### config.mk
export PLATFORM = asap7
export DESIGN_NAME = note_sequencer
export DESIGN_NICKNAME = d
export VERILOG_FILES = /design/src/rtl/note_sequencer.sv
export SDC_FILE = /design/constraint.sdc
export NUM_CORES = 1
export LEC_CHECK = 0
export BUFFER_PORTS_ARGS = -buffer_cell BUFx2_ASAP7_75t_R
export CORE_MARGIN = 1
export CORE_UTILIZATION = 55
export CORNER = BC
export CTS_CLUSTER_DIAMETER = 8
export DETAILED_ROUTE_END_ITERATION = 10
export PLACE_DENSITY = 0.79
export SYNTH_ARGS = -nofsm -noshare
export SYNTH_HDL_FRONTEND = slang
export SYNTH_SLANG_ARGS = --single-unit
### constraint.sdc
# times in ps, capacitances in fF
create_clock -name clk -period 1015 [get_ports clk]
set_input_delay 152.25 -clock clk [delete_from_list [all_inputs] [get_ports clk]]
set_output_delay 152.25 -clock clk [all_outputs]
set_load 0.5 [all_outputs]
### src/rtl/note_sequencer.sv
// note_sequencer: plays a programmable table of note/rest steps into the
// envelope generator's note interface, one outstanding note at a time.
//
// state | meaning
// IDLE  | waiting for start (gated by eg_busy)
// ARM   | latch entry 0 into working registers
// NEXT  | latch entry at step_idx into working registers
// ON    | note_on pulse, pitch presented
// HOLD  | note sounding, hold counter running
// OFF   | note_off pulse
// WAIT  | waiting for eg_done from the envelope generator
// REST  | silent step, hold counter running
module note_sequencer #(
  parameter int DEPTH  = 16,
  parameter int HOLD_W = 32,
  parameter int AW     = $clog2(DEPTH)
) (
  input  logic              clk,
  input  logic              rst,
  input  logic              cfg_we,
  input  logic [AW-1:0]     cfg_addr,
  input  logic [6:0]        cfg_pitch,
  input  logic [HOLD_W-1:0] cfg_hold,
  input  logic              cfg_rest,
  input  logic              cfg_last,
  input  logic              start,
  input  logic              stop,
  input  logic              loop,
  input  logic              eg_busy,
  input  logic              eg_done,
  output logic              note_on,
  output logic              note_off,
  output logic [6:0]        pitch,
  output logic [AW-1:0]     step_idx,
  output logic              running,
  output logic              seq_done
);

  typedef enum logic [2:0] {
    S_IDLE, S_ARM, S_NEXT, S_ON, S_HOLD, S_OFF, S_WAIT, S_REST
  } state_t;

  state_t state, state_n;

  logic [6:0]        tbl_pitch [DEPTH];
  logic [HOLD_W-1:0] tbl_hold  [DEPTH];
  logic              tbl_rest  [DEPTH];
  logic              tbl_last  [DEPTH];

  logic [HOLD_W-1:0] cnt, cnt_n;
  logic [AW-1:0]     idx_n;
  logic [6:0]        pitch_n;
  logic              last_q, last_n;
  logic              abort_q, abort_n;
  logic              seq_done_n;
  logic              advance;

  logic [6:0]        rd_pitch;
  logic [HOLD_W-1:0] rd_hold, rd_hold_m1;
  logic              rd_rest, rd_last;
  logic              at_end;

  assign rd_pitch = tbl_pitch[step_idx];
  assign rd_hold  = tbl_hold[step_idx];
  assign rd_rest  = tbl_rest[step_idx];
  assign rd_last  = tbl_last[step_idx];

  // A hold of 0 behaves like 1; the counter holds the remaining cycles minus one.
  assign rd_hold_m1 = (rd_hold == '0) ? '0 : rd_hold - HOLD_W'(1);
  assign at_end     = last_q || (step_idx == AW'(DEPTH - 1));

  assign note_on  = (state == S_ON);
  assign note_off = (state == S_OFF);
  assign running  = (state != S_IDLE);

  // Step table: writable at any time, deliberately not reset.
  always_ff @(posedge clk) begin
    if (cfg_we) begin
      tbl_pitch[cfg_addr] <= cfg_pitch;
      tbl_hold[cfg_addr]  <= cfg_hold;
      tbl_rest[cfg_addr]  <= cfg_rest;
      tbl_last[cfg_addr]  <= cfg_last;
    end
  end

  // State and working registers.
  always_ff @(posedge clk) begin
    if (rst) begin
      state    <= S_IDLE;
      cnt      <= '0;
      step_idx <= '0;
      pitch    <= '0;
      last_q   <= 1'b0;
      abort_q  <= 1'b0;
      seq_done <= 1'b0;
    end else begin
      state    <= state_n;
      cnt      <= cnt_n;
      step_idx <= idx_n;
      pitch    <= pitch_n;
      last_q   <= last_n;
      abort_q  <= abort_n;
      seq_done <= seq_done_n;
    end
  end

  // Next-state, counter and step-advance decisions.
  always_comb begin
    state_n    = state;
    cnt_n      = cnt;
    idx_n      = step_idx;
    pitch_n    = pitch;
    last_n     = last_q;
    abort_n    = abort_q;
    seq_done_n = 1'b0;
    advance    = 1'b0;

    case (state)
      S_IDLE: begin
        abort_n = 1'b0;
        if (start && !stop && !eg_busy) begin
          state_n = S_ARM;
          idx_n   = '0;
        end
      end
      S_ARM, S_NEXT: begin
        if (stop) begin
          state_n = S_IDLE;
        end else begin
          cnt_n  = rd_hold_m1;
          last_n = rd_last;
          if (rd_rest) begin
            state_n = S_REST;
          end else begin
            state_n = S_ON;
            pitch_n = rd_pitch;
          end
        end
      end
      S_ON: begin
        if (stop) begin
          state_n = S_OFF;
          abort_n = 1'b1;
        end else if (cnt == '0) begin
          state_n = S_OFF;
        end else begin
          cnt_n   = cnt - HOLD_W'(1);
          state_n = S_HOLD;
        end
      end
      S_HOLD: begin
        if (stop) begin
          state_n = S_OFF;
          abort_n = 1'b1;
        end else if (cnt == '0) begin
          state_n = S_OFF;
        end else begin
          cnt_n = cnt - HOLD_W'(1);
        end
      end
      S_OFF: begin
        if (stop) abort_n = 1'b1;
        state_n = S_WAIT;
      end
      S_WAIT: begin
        if (stop) abort_n = 1'b1;
        if (eg_done) begin
          if (abort_q || stop) state_n = S_IDLE;
          else                 advance = 1'b1;
        end
      end
      S_REST: begin
        if (stop) begin
          state_n = S_IDLE;
        end else if (cnt == '0) begin
          advance = 1'b1;
        end else begin
          cnt_n = cnt - HOLD_W'(1);
        end
      end
      default: state_n = S_IDLE;
    endcase

    // Advance is folded into the exit of WAIT/REST; it costs no cycle.
    if (advance) begin
      if (at_end) begin
        if (loop) begin
          idx_n   = '0;
          state_n = S_NEXT;
        end else begin
          seq_done_n = 1'b1;
          state_n    = S_IDLE;
        end
      end else begin
        idx_n   = step_idx + AW'(1);
        state_n = S_NEXT;
      end
    end
  end

endmodule

# Yosys cells after proc, flatten, opt, wreduce, memory -nomap -nowiden
# Memory sizes are Yosys's and may differ from the RTL's. A register that Yosys moved wholly into a read port is not among the register bits.
# Cells that the tools add are included.
dict set report op_classes {
  add_sub_neg 3
  eq_ne 17
  n_mux 36
  n_bitwise 4
  reduce_logical 21
}
# operator count
set op_table {}
lappend op_table {{32-bit 2-to-1 mux} 4}
lappend op_table {{32-bit zero test} 2}
lappend op_table {{32-bit one-hot mux with 2 select lines} 1}
lappend op_table {{32-bit by 1-bit subtractor with 32-bit output, second input constant} 2}
lappend op_table {{3-bit 2-to-1 mux} 10}
lappend op_table {{4-bit 2-to-1 mux} 7}
lappend op_table {{3-bit one-hot mux with 7 select lines} 1}
lappend op_table {{3-bit == test, second input constant} 4}
lappend op_table {{3-bit inequality test, second input constant} 4}
lappend op_table {{1-bit 2-to-1 mux} 10}
lappend op_table {{3-bit by 2-bit == test with 1-bit output, second input constant} 2}
lappend op_table {{2-bit inequality test, second input constant} 3}
lappend op_table {{3-bit OR reduction} 2}
lappend op_table {{5-bit AND reduction} 1}
lappend op_table {{4-bit by 1-bit adder with 4-bit output, second input constant} 1}
lappend op_table {{4-bit == test, second input constant} 1}
lappend op_table {{4-bit inequality test, second input constant} 1}
lappend op_table {{1-bit inverter} 4}
lappend op_table {{1-bit one-hot mux with 2 select lines} 2}
lappend op_table {{2-bit AND reduction} 2}
lappend op_table {{4-bit AND reduction} 1}
lappend op_table {{2-bit nonzero test} 2}
lappend op_table {{4-bit OR reduction} 1}
lappend op_table {{3-bit by 1-bit == test with 1-bit output, second input constant} 1}
lappend op_table {{other kinds (9)} 12}
dict set report word_totals {
  register_bits 41
  mem_bits_rw 656
  in_bits 53
  wordCells 90
  n_memories 4
}
# name words width read_ports rd_clocked_by_memory_dff write_ports line
set mem_list {}
lappend mem_list {tbl_hold 16 32 1 1 1 46} ;# logic [HOLD_W-1:0] tbl_hold [DEPTH];
lappend mem_list {tbl_pitch 16 7 1 1 1 45} ;# logic [6:0] tbl_pitch [DEPTH];
lappend mem_list {tbl_last 16 1 1 1 1 48} ;# logic tbl_last [DEPTH];
lappend mem_list {tbl_rest 16 1 1 1 1 47} ;# logic tbl_rest [DEPTH];

# Logic depth before layout (Yosys ltp)
# Gate-level depths: netlist of run 1.
dict set report logic_depth {
  word_depth 9
  mapped_depth 15
  depth_no_buf 10
}

# Worst setup path after synthesis of run 1
# Ideal clock, no wire load.
dict set report synth_timing {
  path_type {flip-flop to flip-flop}
  start {reg, netlist name step_idx[0]}
  end {reg cnt[7]}
  t_arrival_ps 347.9
  required_time_ps 1004.9
  path_slack_ps 657.0
  path_stages_with_launch 15
  path_buffers 4
  period_less_slack_ps 358.0
  path_cell_list {DFFHQNx1 BUFx6f BUFx6f NAND2x1 OA211x2 OA33x2 AND2x2 AO21x1 OR3x2 OR5x1 BUFx6f OA21x2 BUFx3 AO221x1 OA211x2}
}
# item line
set synth_rtl {}
lappend synth_rtl {{end signal: assignment} 98} ;# cnt <= cnt_n;
lappend synth_rtl {{end: declaration} 50} ;# logic [HOLD_W-1:0] cnt, cnt_n;

==> results of run 1 <==
Yosys cell counts (44+ instances only):
cell / number
OA211x2: 196
XNOR2x2: 44
AND2x2: 150
INVx1: 205
NAND2x1: 270
BUFx2: 300
AND3x1: 55
OR3x1: 84
NOR2x1: 666
DFFHQNx1: 705
AO21x1: 808
OR2x2: 47
worst max-delay path, cell delays in order (launching register included):
cell	delay, ps
DFFHQNx3	78
BUFx6f	35
OA211x2	112
OA21x2	19
AO21x1	19
OR2x2	22
OR3x1	21
OR5x1	57
OA21x2	51
AO221x1	27
OA211x2	26
kinds of logic after synthesis:
group,count (synthesis)
buffers and inverters,538
xor gates and xnor gates,47
DFF,705
AOI/OAI and AO/OA,1223
and+or+nand+nor,1322
power groups by stage:
stage / logic (uW) / registers, uW / clock network (uW)
6_report: 1070 / 1720 / 881
5_1_grt: 1110 / 1730 / 912
4_1_cts: 1060 / 1720 / 883
3_5_place_dp: 1050 / 1750 / 0
3_3_place_gp: 1050 / 1750 / 0
2_1_floorplan: 979 / 1730 / 0
cell type report:
| class | instances | area (um^2) |
|---|---|---|
| clock buffers | 54 | 15.5 |
| clock inverters | 23 | 4.49 |
| fillers | 4443 | 377 |
| inverters | 207 | 9.13 |
| multi-input cells | 2592 | 247 |
| flip-flops and latches | 705 | 206 |
| well taps | 273 | 7.96 |
| repair buffers | 96 | 8.00 |
stage by stage:
stage	utilization	instance area, um^2	total power, uW	setup slack, ps
finish	0.569	497	3670	389
global route	0.569	497	3760	415
CTS	0.569	497	3660	449
detailed placement	0.546	477	2800	446
global placement	0.546	477	2790	448
floorplan	-	486	2710	657
worst paths after layout:
kind	startpoint	cells past startpoint	to	slack (ps)
setup / recovery	step_idx[0]	10	cnt[17]	389
hold / removal	pitch[6]	2	pitch[6]	45
setup reg to reg	step_idx[0]	10	cnt[17]	389
hold reg to reg	pitch[6]	2	pitch[6]	45
routing by layer:
metal / up-vias / global-route usage / wire length, um / part of all wire
M7: - / 0 / 0 / 0
M6: 0 / 0 / 4 / 0.00040
M5: 2 / 0.0156 / 174 / 0.017
M4: 156 / 0.0247 / 1200 / 0.12
M3: 1908 / 0.229 / 4670 / 0.47
M2: 17686 / 0.300 / 3980 / 0.40
M1: 12505 / - / - / -
flip-flops by register name (all words and copies together), names as in the netlist, 3 cells and up:
signal and count:
cnt 32, pitch 7, step_idx 4, tbl_hold 512, tbl_rest 16, state 3, tbl_last 16, tbl_pitch 112
==> out/metrics.yaml, run 1 <==
cts:
  clk_latency_ps: 77
  cts_tree: "done"
  cts_root_buf: "BUFx8"
  htreeDepth: 2
  cts.sinks: 705
  clkTransAtPathRegs_ps: 15
  clockBufferDepth: 3
  ctsResizeCount: 0
  cts_made_buffers: 42
  post-cts-setup-buffers: 0
  hold_buffers: 0
layout:
  instances_no_fill: 3950
  final_cell_mix: "808 x AO21x1, 703 x DFFHQNx1, 666 x NOR2x1"
  nets: 3697
  antennaDiodeCount: 0
  final_common_cell: "AO21x1"
  areaGrowthSynthToFinish_pct: 2.28
  drive_gt1_frac: 0.191
synth:
  synth_top_area_share: 0.423
  synth_area_leaders: "DFFHQNx1 42%, AO21x1 15%, NOR2x1 12%"
  synth_area_leader_cell: "DFFHQNx1"
  synth_comb_area_leader: "compound AO/OA/AOI/OAI gates"
  netlist_area_um2: 486
  synthCells: 3835
  syn_avg_cell_area_um2: 0.127
  synthFlopType: "DFFHQNx1"
  synth_xor_area_frac: 0.0155
  seq_area_frac_synth: 0.423
  synth-simple-area-share: 0.240
  synth_warnings: 1
  synth_fa_ha_area_frac: 0
  synthArstFlopShare: 0
  ys_types: 38
  synth_compound_area_frac: 0.251
  synth_seq_cells: 705
  synth_nets: 3888
power:
  clock_power_share: 0.240
  pwr-share-seq: 0.469
  power.internal_uw: 2590
  pwr-share-comb: 0.291
  power.switching_uw: 1080
  switching_share: 0.294
  p_per_area_mw_per_mm2: 7370
  power_leakage_uw: 0.306
  ir_worst_vdd_mv: 2.27
setup_path:
  critPathCaptureType: "flop"
  crit_type: "flop to flop"
  path_max_fanout: 127
  critPathLaunchType: "flop"
  critPathRequiredTime_ps: 1083
  critPathArrivalTime_ps: 693
global_routing:
  globalRouteTotalUtil: 0.117
  grt_first_pass_wirelength_um: 15200
  grt_overflow_total: 0
  grt_max_degree: 128
  grt_pass1_vias: 27864
floorplan:
  die_x_um: 31.7
  die_h_um: 31.7
  die_area_mm2: 0.00101
  placementRows: 109
  io_pins: 68
  start_util: 0.556
  fp.coreArea_um2: 874
sta:
  setup_viol: 0
  hold_viol_final: 0
  report.final.slew_viol_count: 72
  finClkSkew_ps: 10.5
  tightest_slew_ps: 468
  fin_crit_sh: 0.616
  slew_headroom: -0.461
  fmax_mhz: 1600
  rsz0062_at_grt: "no"
  hold_ws_ps: 45.5
  final.min_clock_period_ps: 626
  setup-tns-final_ps: 0
run:
  drv_cap: 0
place:
  place_congestion: 0.571
  numPortBuffers: 67
  dp.cells: 3872
  dp_hpwl_um: 5740
route:
  drt-total-wl_um: 10000
  drt_iter0_drc: 913
  drc: 0
  vias_per_cell: 8.17
  wl_per_cell_um: 2.54
  vias: 32257
  ant_nets: 0
  dr.pass1.iters: 4
worst_hold_path:
  hold_class: "flop to flop"
outcome:
  outcome: "finished, violations left"
  violations: "slew limit"
(Power assumes the default switching activity.)
==> run 2: changes to the inputs <==
Clock period 1015 ps to 640 ps, I/O delays scaled along.
==> out/metrics.yaml, run 2 (same netlist as run 1, synthesis figures left out) <==
outcome:
  outcome: "finished, final reports clean"
floorplan:
  fp.coreArea_um2: 874  # unchanged
  die_area_mm2: 0.00101  # unchanged
  placementRows: 109  # unchanged
  start_util: 0.556  # unchanged
  die_h_um: 31.7  # unchanged
  io_pins: 68  # unchanged
  die_x_um: 31.7  # unchanged
sta:
  fin_crit_sh: 0.933  # +0.317
  final.min_clock_period_ps: 597  # -28.4 ps
  report.final.slew_viol_count: 0  # -100%
  hold_ws_ps: 39.3  # -6.19 ps
  setup_viol: 0  # unchanged
  tightest_slew_ps: 240  # -228 ps
  fmax_mhz: 1670  # +4.8%
  finClkSkew_ps: 9.12  # -1.35 ps
  hold_viol_final: 0  # unchanged
  setup-tns-final_ps: 0  # unchanged
  slew_headroom: 0.251  # +0.712
  rsz0062_at_grt: "no"
setup_path:
  critPathLaunchType: "flop"
  crit_type: "flop to flop"
  crit-reg2reg-launch: "step_idx[0]"
  r2r_slack_ps: 43  # -347 ps
  worstRegToRegCells: 11  # +1
  r2r-end: "cnt[0]"
  path_max_fanout: 88  # -31%
  crit_start: "step_idx[0]"
  critPathCaptureType: "flop"
  critPathArrivalTime_ps: 667  # -27 ps
  endpoint: "cnt[0]"
  critPathRequiredTime_ps: 709  # -373 ps
place:
  numPortBuffers: 67  # unchanged
  dp.cells: 3883  # +0.28%
  dp_hpwl_um: 5730  # about the same
  place_congestion: 0.567  # -0.72%
  placed_area_um2: 479  # +0.41%
power:
  pwr-share-comb: 0.290  # about the same
  clock_power_share: 0.242  # +0.002
  ir_worst_vdd_mv: 5.01  # +120%
  power_leakage_uw: 0.308  # +0.75%
  power.internal_uw: 4110  # +59%
  pwr-share-seq: 0.469  # about the same
  power.switching_uw: 1710  # +59%
  switching_share: 0.294  # about the same
  finalPower_uw: 5810  # +59%
  p_per_area_mw_per_mm2: 11600  # +58%
layout:
  antennaDiodeCount: 0  # unchanged
  largest_reg_flops: 512  # unchanged
  design_area_um2: 500  # +0.45%
  areaGrowthSynthToFinish_pct: 2.74
  top_regs: "tbl_hold (512), tbl_pitch (112), cnt (32)"
  instances_no_fill: 3961  # +0.28%
  final_common_cell: "AO21x1"
  nets: 3707  # +0.27%
  drive_gt1_frac: 0.193  # +0.00241
  regMostFlops: "tbl_hold"
  fillerInstances: 4426  # -0.38%
  final_cell_mix: "808 x AO21x1, 703 x DFFHQNx1, 666 x NOR2x1"
cts:
  clkTransAtPathRegs_ps: 16  # +2 ps
  clockBufferDepth: 3  # unchanged
  post-cts-setup-buffers: 0  # unchanged
  cts_tree: "done"
  ctsResizeCount: 0  # unchanged
  clk_latency_ps: 76  # about the same
  cts_made_buffers: 42  # unchanged
  cts.sinks: 705  # unchanged
  cts_root_buf: "BUFx8"
  hold_buffers: 0  # unchanged
  htreeDepth: 2  # unchanged
global_routing:
  grt_max_degree: 113  # -12%
  grt_overflow_total: 0  # unchanged
  globalRouteTotalUtil: 0.117  # about the same
  grt_pass1_vias: 28014  # +0.54%
  grt_first_pass_wirelength_um: 15200  # about the same
route:
  drt-total-wl_um: 10100  # +0.20%
  m2Wirelength_um: 4040  # +1.4%
  drc: 0  # unchanged
  drt_iter0_drc: 945  # +3.5%
  routed-wl-m4_um: 1220  # +1.6%
  vias: 32394  # +0.42%
  dr.pass1.iters: 7  # +3
  ant_nets: 0  # unchanged
  routed-wl-m3_um: 4630  # -0.88%
  wl_per_cell_um: 2.54  # about the same
  vias_per_cell: 8.18  # +0.15%
worst_hold_path:
  hold_class: "input pin to flop"
run:
  drv_cap: 0  # unchanged
[run 2: cell count changes in the layout (fill, tap and decap cells not counted), moves of 2 or more]
cell,change
INVx6,+6
INVx3,-5
BUFx6f,+16
BUFx3,-5
CKINVDCx8,+2
CKINVDCx5p33,+2
INVx5,-2
BUFx12,+2
[run 2: worst max-delay path: stages, from the launching register on]
cell,delay (ps)
DFFHQNx3,95
INVx5,51
BUFx6f,45
OA211x2,64
OA21x2,18
AO21x1,17
OR2x2,21
OR3x1,21
OR5x1,57
OA21x2,50
AO221x1,33
OA211x2,26
[run 2: metrics by stage]
step	util	setup WS (ps)
final	0.572	42.7
after CTS	0.572	112
after detailed placement	0.548	103
after global routing	0.572	83.6
after floorplan	-	282
after global placement	0.548	111
[run 2: per-layer routing]
layer,share of wire,track usage,vias to the layer above
M1,-,-,12526
M4,0.12,0.0217,133
M7,0,0,-
M2,0.40,0.306,17668
M5,0.016,0.0145,6
M6,0.000099,0,0
M3,0.46,0.228,2061
[run 2: cell type report]
class | count | area (um^2) | share of cell area
tap | 273 | 7.96 | 0.0159
sequential | 705 | 206 | 0.412
clock buffer | 54 | 15.4 | 0.0308
multi-input combinational | 2592 | 247 | 0.494
clock inverter | 24 | 5.16 | 0.0103
inverter | 207 | 9.13 | 0.0183
timing repair buffer | 106 | 9.64 | 0.0193
[run 2: how the worst min path moves through the flow]
stage             endpoint  startpoint  cells after the start  slack [ps]
3_3_place_gp      pitch[6]    pitch[6]                      2          45
3_5_place_dp      pitch[4]    pitch[4]                      2          45
2_1_floorplan     pitch[0]    pitch[0]                      2          44
6_report       step_idx[3]         rst                      2          39
4_1_cts        step_idx[3]         rst                      2          32
5_1_grt        step_idx[3]         rst                      2          36
[run 2: power by group through the flow]
stage / Sequential, uW / Clock, uW / Combinational [uW]
final: 2730 / 1400 / 1680
after detailed placement: 2770 / 0 / 1660
after CTS: 2730 / 1410 / 1670
after global routing: 2750 / 1450 / 1760
after floorplan: 2740 / 0 / 1550
after global placement: 2770 / 0 / 1650
==> run 3: changes to the inputs <==
Settings changed: CELL_PAD_IN_SITES_DETAIL_PLACEMENT set to 1, CELL_PAD_IN_SITES_GLOBAL_PLACEMENT set to 2, CORE_UTILIZATION 55 to 42, PLACE_DENSITY 0.79 to 0.86.
==> out/metrics.yaml, run 3 (same netlist as run 1, synthesis figures left out) <==
outcome:
  outcome: "finished, violations left"
  violations: "slew limit"
route:
  wl_per_cell_um: 2.82  # +11%
  routed-wl-m3_um: 5420  # +17%
  ant_nets: 0  # unchanged
  vias_per_cell: 8.06  # -1.4%
  drc: 0  # unchanged
  dr.pass1.iters: 4  # -3
  routed-wl-m4_um: 761  # -38%
  drt-total-wl_um: 11300  # +13%
  m2Wirelength_um: 4980  # +23%
  drt_iter0_drc: 705  # -25%
  vias: 32369  # -0.077%
sta:
  setup-tns-final_ps: 0  # unchanged
  slew_headroom: -0.00481  # -0.255
  rsz0062_at_grt: "no"
  hold_viol_final: 0  # unchanged
  finClkSkew_ps: 8.85  # -0.270 ps
  fin_crit_sh: 0.867  # -0.0667
  postLayoutSetupSlackWorst_ps: 85.4  # +42.7 ps
  setup_viol: 0  # unchanged
  fmax_mhz: 1800  # +7.7%
  final.min_clock_period_ps: 555  # -42.7 ps
  tightest_slew_ps: 322  # +81.7 ps
  report.final.slew_viol_count: 9  # +9
cts:
  clk_latency_ps: 81  # +4 ps
  clockBufferDepth: 3  # unchanged
  post-cts-setup-buffers: 0  # unchanged
  hold_buffers: 0  # unchanged
  cts_made_buffers: 47  # +12%
  htreeDepth: 2  # unchanged
  ctsResizeCount: 0  # unchanged
  cts_root_buf: "BUFx8"
  clkTransAtPathRegs_ps: 14  # -2 ps
  cts.sinks: 705  # unchanged
  cts_tree: "done"
layout:
  areaGrowthSynthToFinish_pct: 3.86
  final_cell_mix: "808 x AO21x1, 703 x DFFHQNx1, 666 x NOR2x1"
  instances_no_fill: 4016  # +1.4%
  nets: 3720  # +0.35%
  top_regs: "tbl_hold (512), tbl_pitch (112), cnt (32)"
  drive_gt1_frac: 0.196  # +0.00327
  antennaDiodeCount: 0  # unchanged
  final_common_cell: "AO21x1"
  largest_reg_flops: 512  # unchanged
  regMostFlops: "tbl_hold"
floorplan:
  die_area_mm2: 0.00130  # +29%
  fp.coreArea_mm2: 0.00115  # +31%
  die_x_um: 36.0  # +14%
  start_util: 0.424  # -0.132
  placementRows: 125  # +15%
  die_h_um: 36.0  # +14%
  io_pins: 68  # unchanged
power:
  ir_worst_vdd_mv: 3.56  # -29%
  p_per_area_mw_per_mm2: 11800  # +1.4%
  power_leakage_uw: 0.311  # +0.94%
place:
  post-place-ws_ps: 113  # +9.82 ps
  dp_hpwl_um: 6670  # +16%
  dp.cells: 3931  # +1.2%
  place_congestion: 0.566  # -0.11%
  numPortBuffers: 67  # unchanged
worst_hold_path:
  whs_endpoint: "step_idx[2]"
  hp-start: "rst"
  hold_class: "input pin to flop"
  whs_path_depth: 2  # unchanged
setup_path:
  r2r_slack_ps: 85  # +43 ps
  critPathRequiredTime_ps: 715  # +6 ps
  critPathCaptureType: "flop"
  crit-reg2reg-launch: "step_idx[0]"
  worstRegToRegCells: 10  # -1
  path_max_fanout: 127  # +44%
  r2r-end: "cnt[0]"
  critPathArrivalTime_ps: 630  # -37 ps
  critPathLaunchType: "flop"
  crit_type: "flop to flop"
run:
  drv_cap: 0  # unchanged
global_routing:
  grt_pass1_vias: 29335  # +4.7%
  grt_max_degree: 130  # +15%
  globalRouteTotalUtil: 0.102  # -0.0148
  grt_overflow_total: 0  # unchanged
  grt_first_pass_wirelength_um: 16900  # +11%
## run 3: cell count changes in the layout (fill, tap and decap cells not counted), sizes merged
cell     delta
BUF        +11
CKINVDC     +6
INV         -2
## run 3: power by group
group	internal [uW]	switching, uW	leakage, uW
Combinational	1010	680	0.182
Clock	799	738	0.0204
Sequential	2370	356	0.108
## run 3: worst max-delay path: stages, from the launching register on
cell      delay, ps
DFFHQNx3         87
BUFx6f           39
OA211x2          87
OA21x2           19
AO21x1           18
AO211x2          21
OR5x1            41
OR4x1            27
OA21x2           44
AO221x1          33
OA211x2          26
## run 3: routing by layer
metal / track usage / vias up / share of wire
M7: 0 / - / 0
M6: 0 / 0 / 0
M4: 0.0179 / 141 / 0.067
M3: 0.206 / 1230 / 0.48
M5: 0.0130 / 2 / 0.016
M2: 0.260 / 18442 / 0.44
M1: - / 12554 / -
## run 3: stage by stage
stage	hold WS, ps	power, uW	area (um^2)	utilization
after floorplan	43.7	4290	486	-
after global placement	44.8	4440	481	0.419
after detailed placement	45.2	4460	481	0.420
after CTS	34.3	5970	505	0.441
after global routing	36.5	6120	505	0.441
final	43.8	5960	505	0.441
## run 3: final cells by class
| type | count | area (um^2) |
|---|---|---|
| Clock buffer | 57 | 16.8 |
| Fill cell | 6957 | 641 |
| Sequential cell | 705 | 206 |
| Tap cell | 313 | 9.13 |
| Timing Repair Buffer | 114 | 10.3 |
| Multi-Input combinational cell | 2592 | 247 |
| Clock inverter | 28 | 7.33 |
| Inverter | 207 | 9.13 |
## run 3: how the worst max path moves through the flow
stage,from,endpoint
detailed placement,step_idx[1],cnt[0]
global route,step_idx[0],cnt[0]
global placement,step_idx[1],cnt[0]
floorplan,step_idx[0],cnt[7]
finish,step_idx[0],cnt[0]
CTS,step_idx[1],cnt[9]
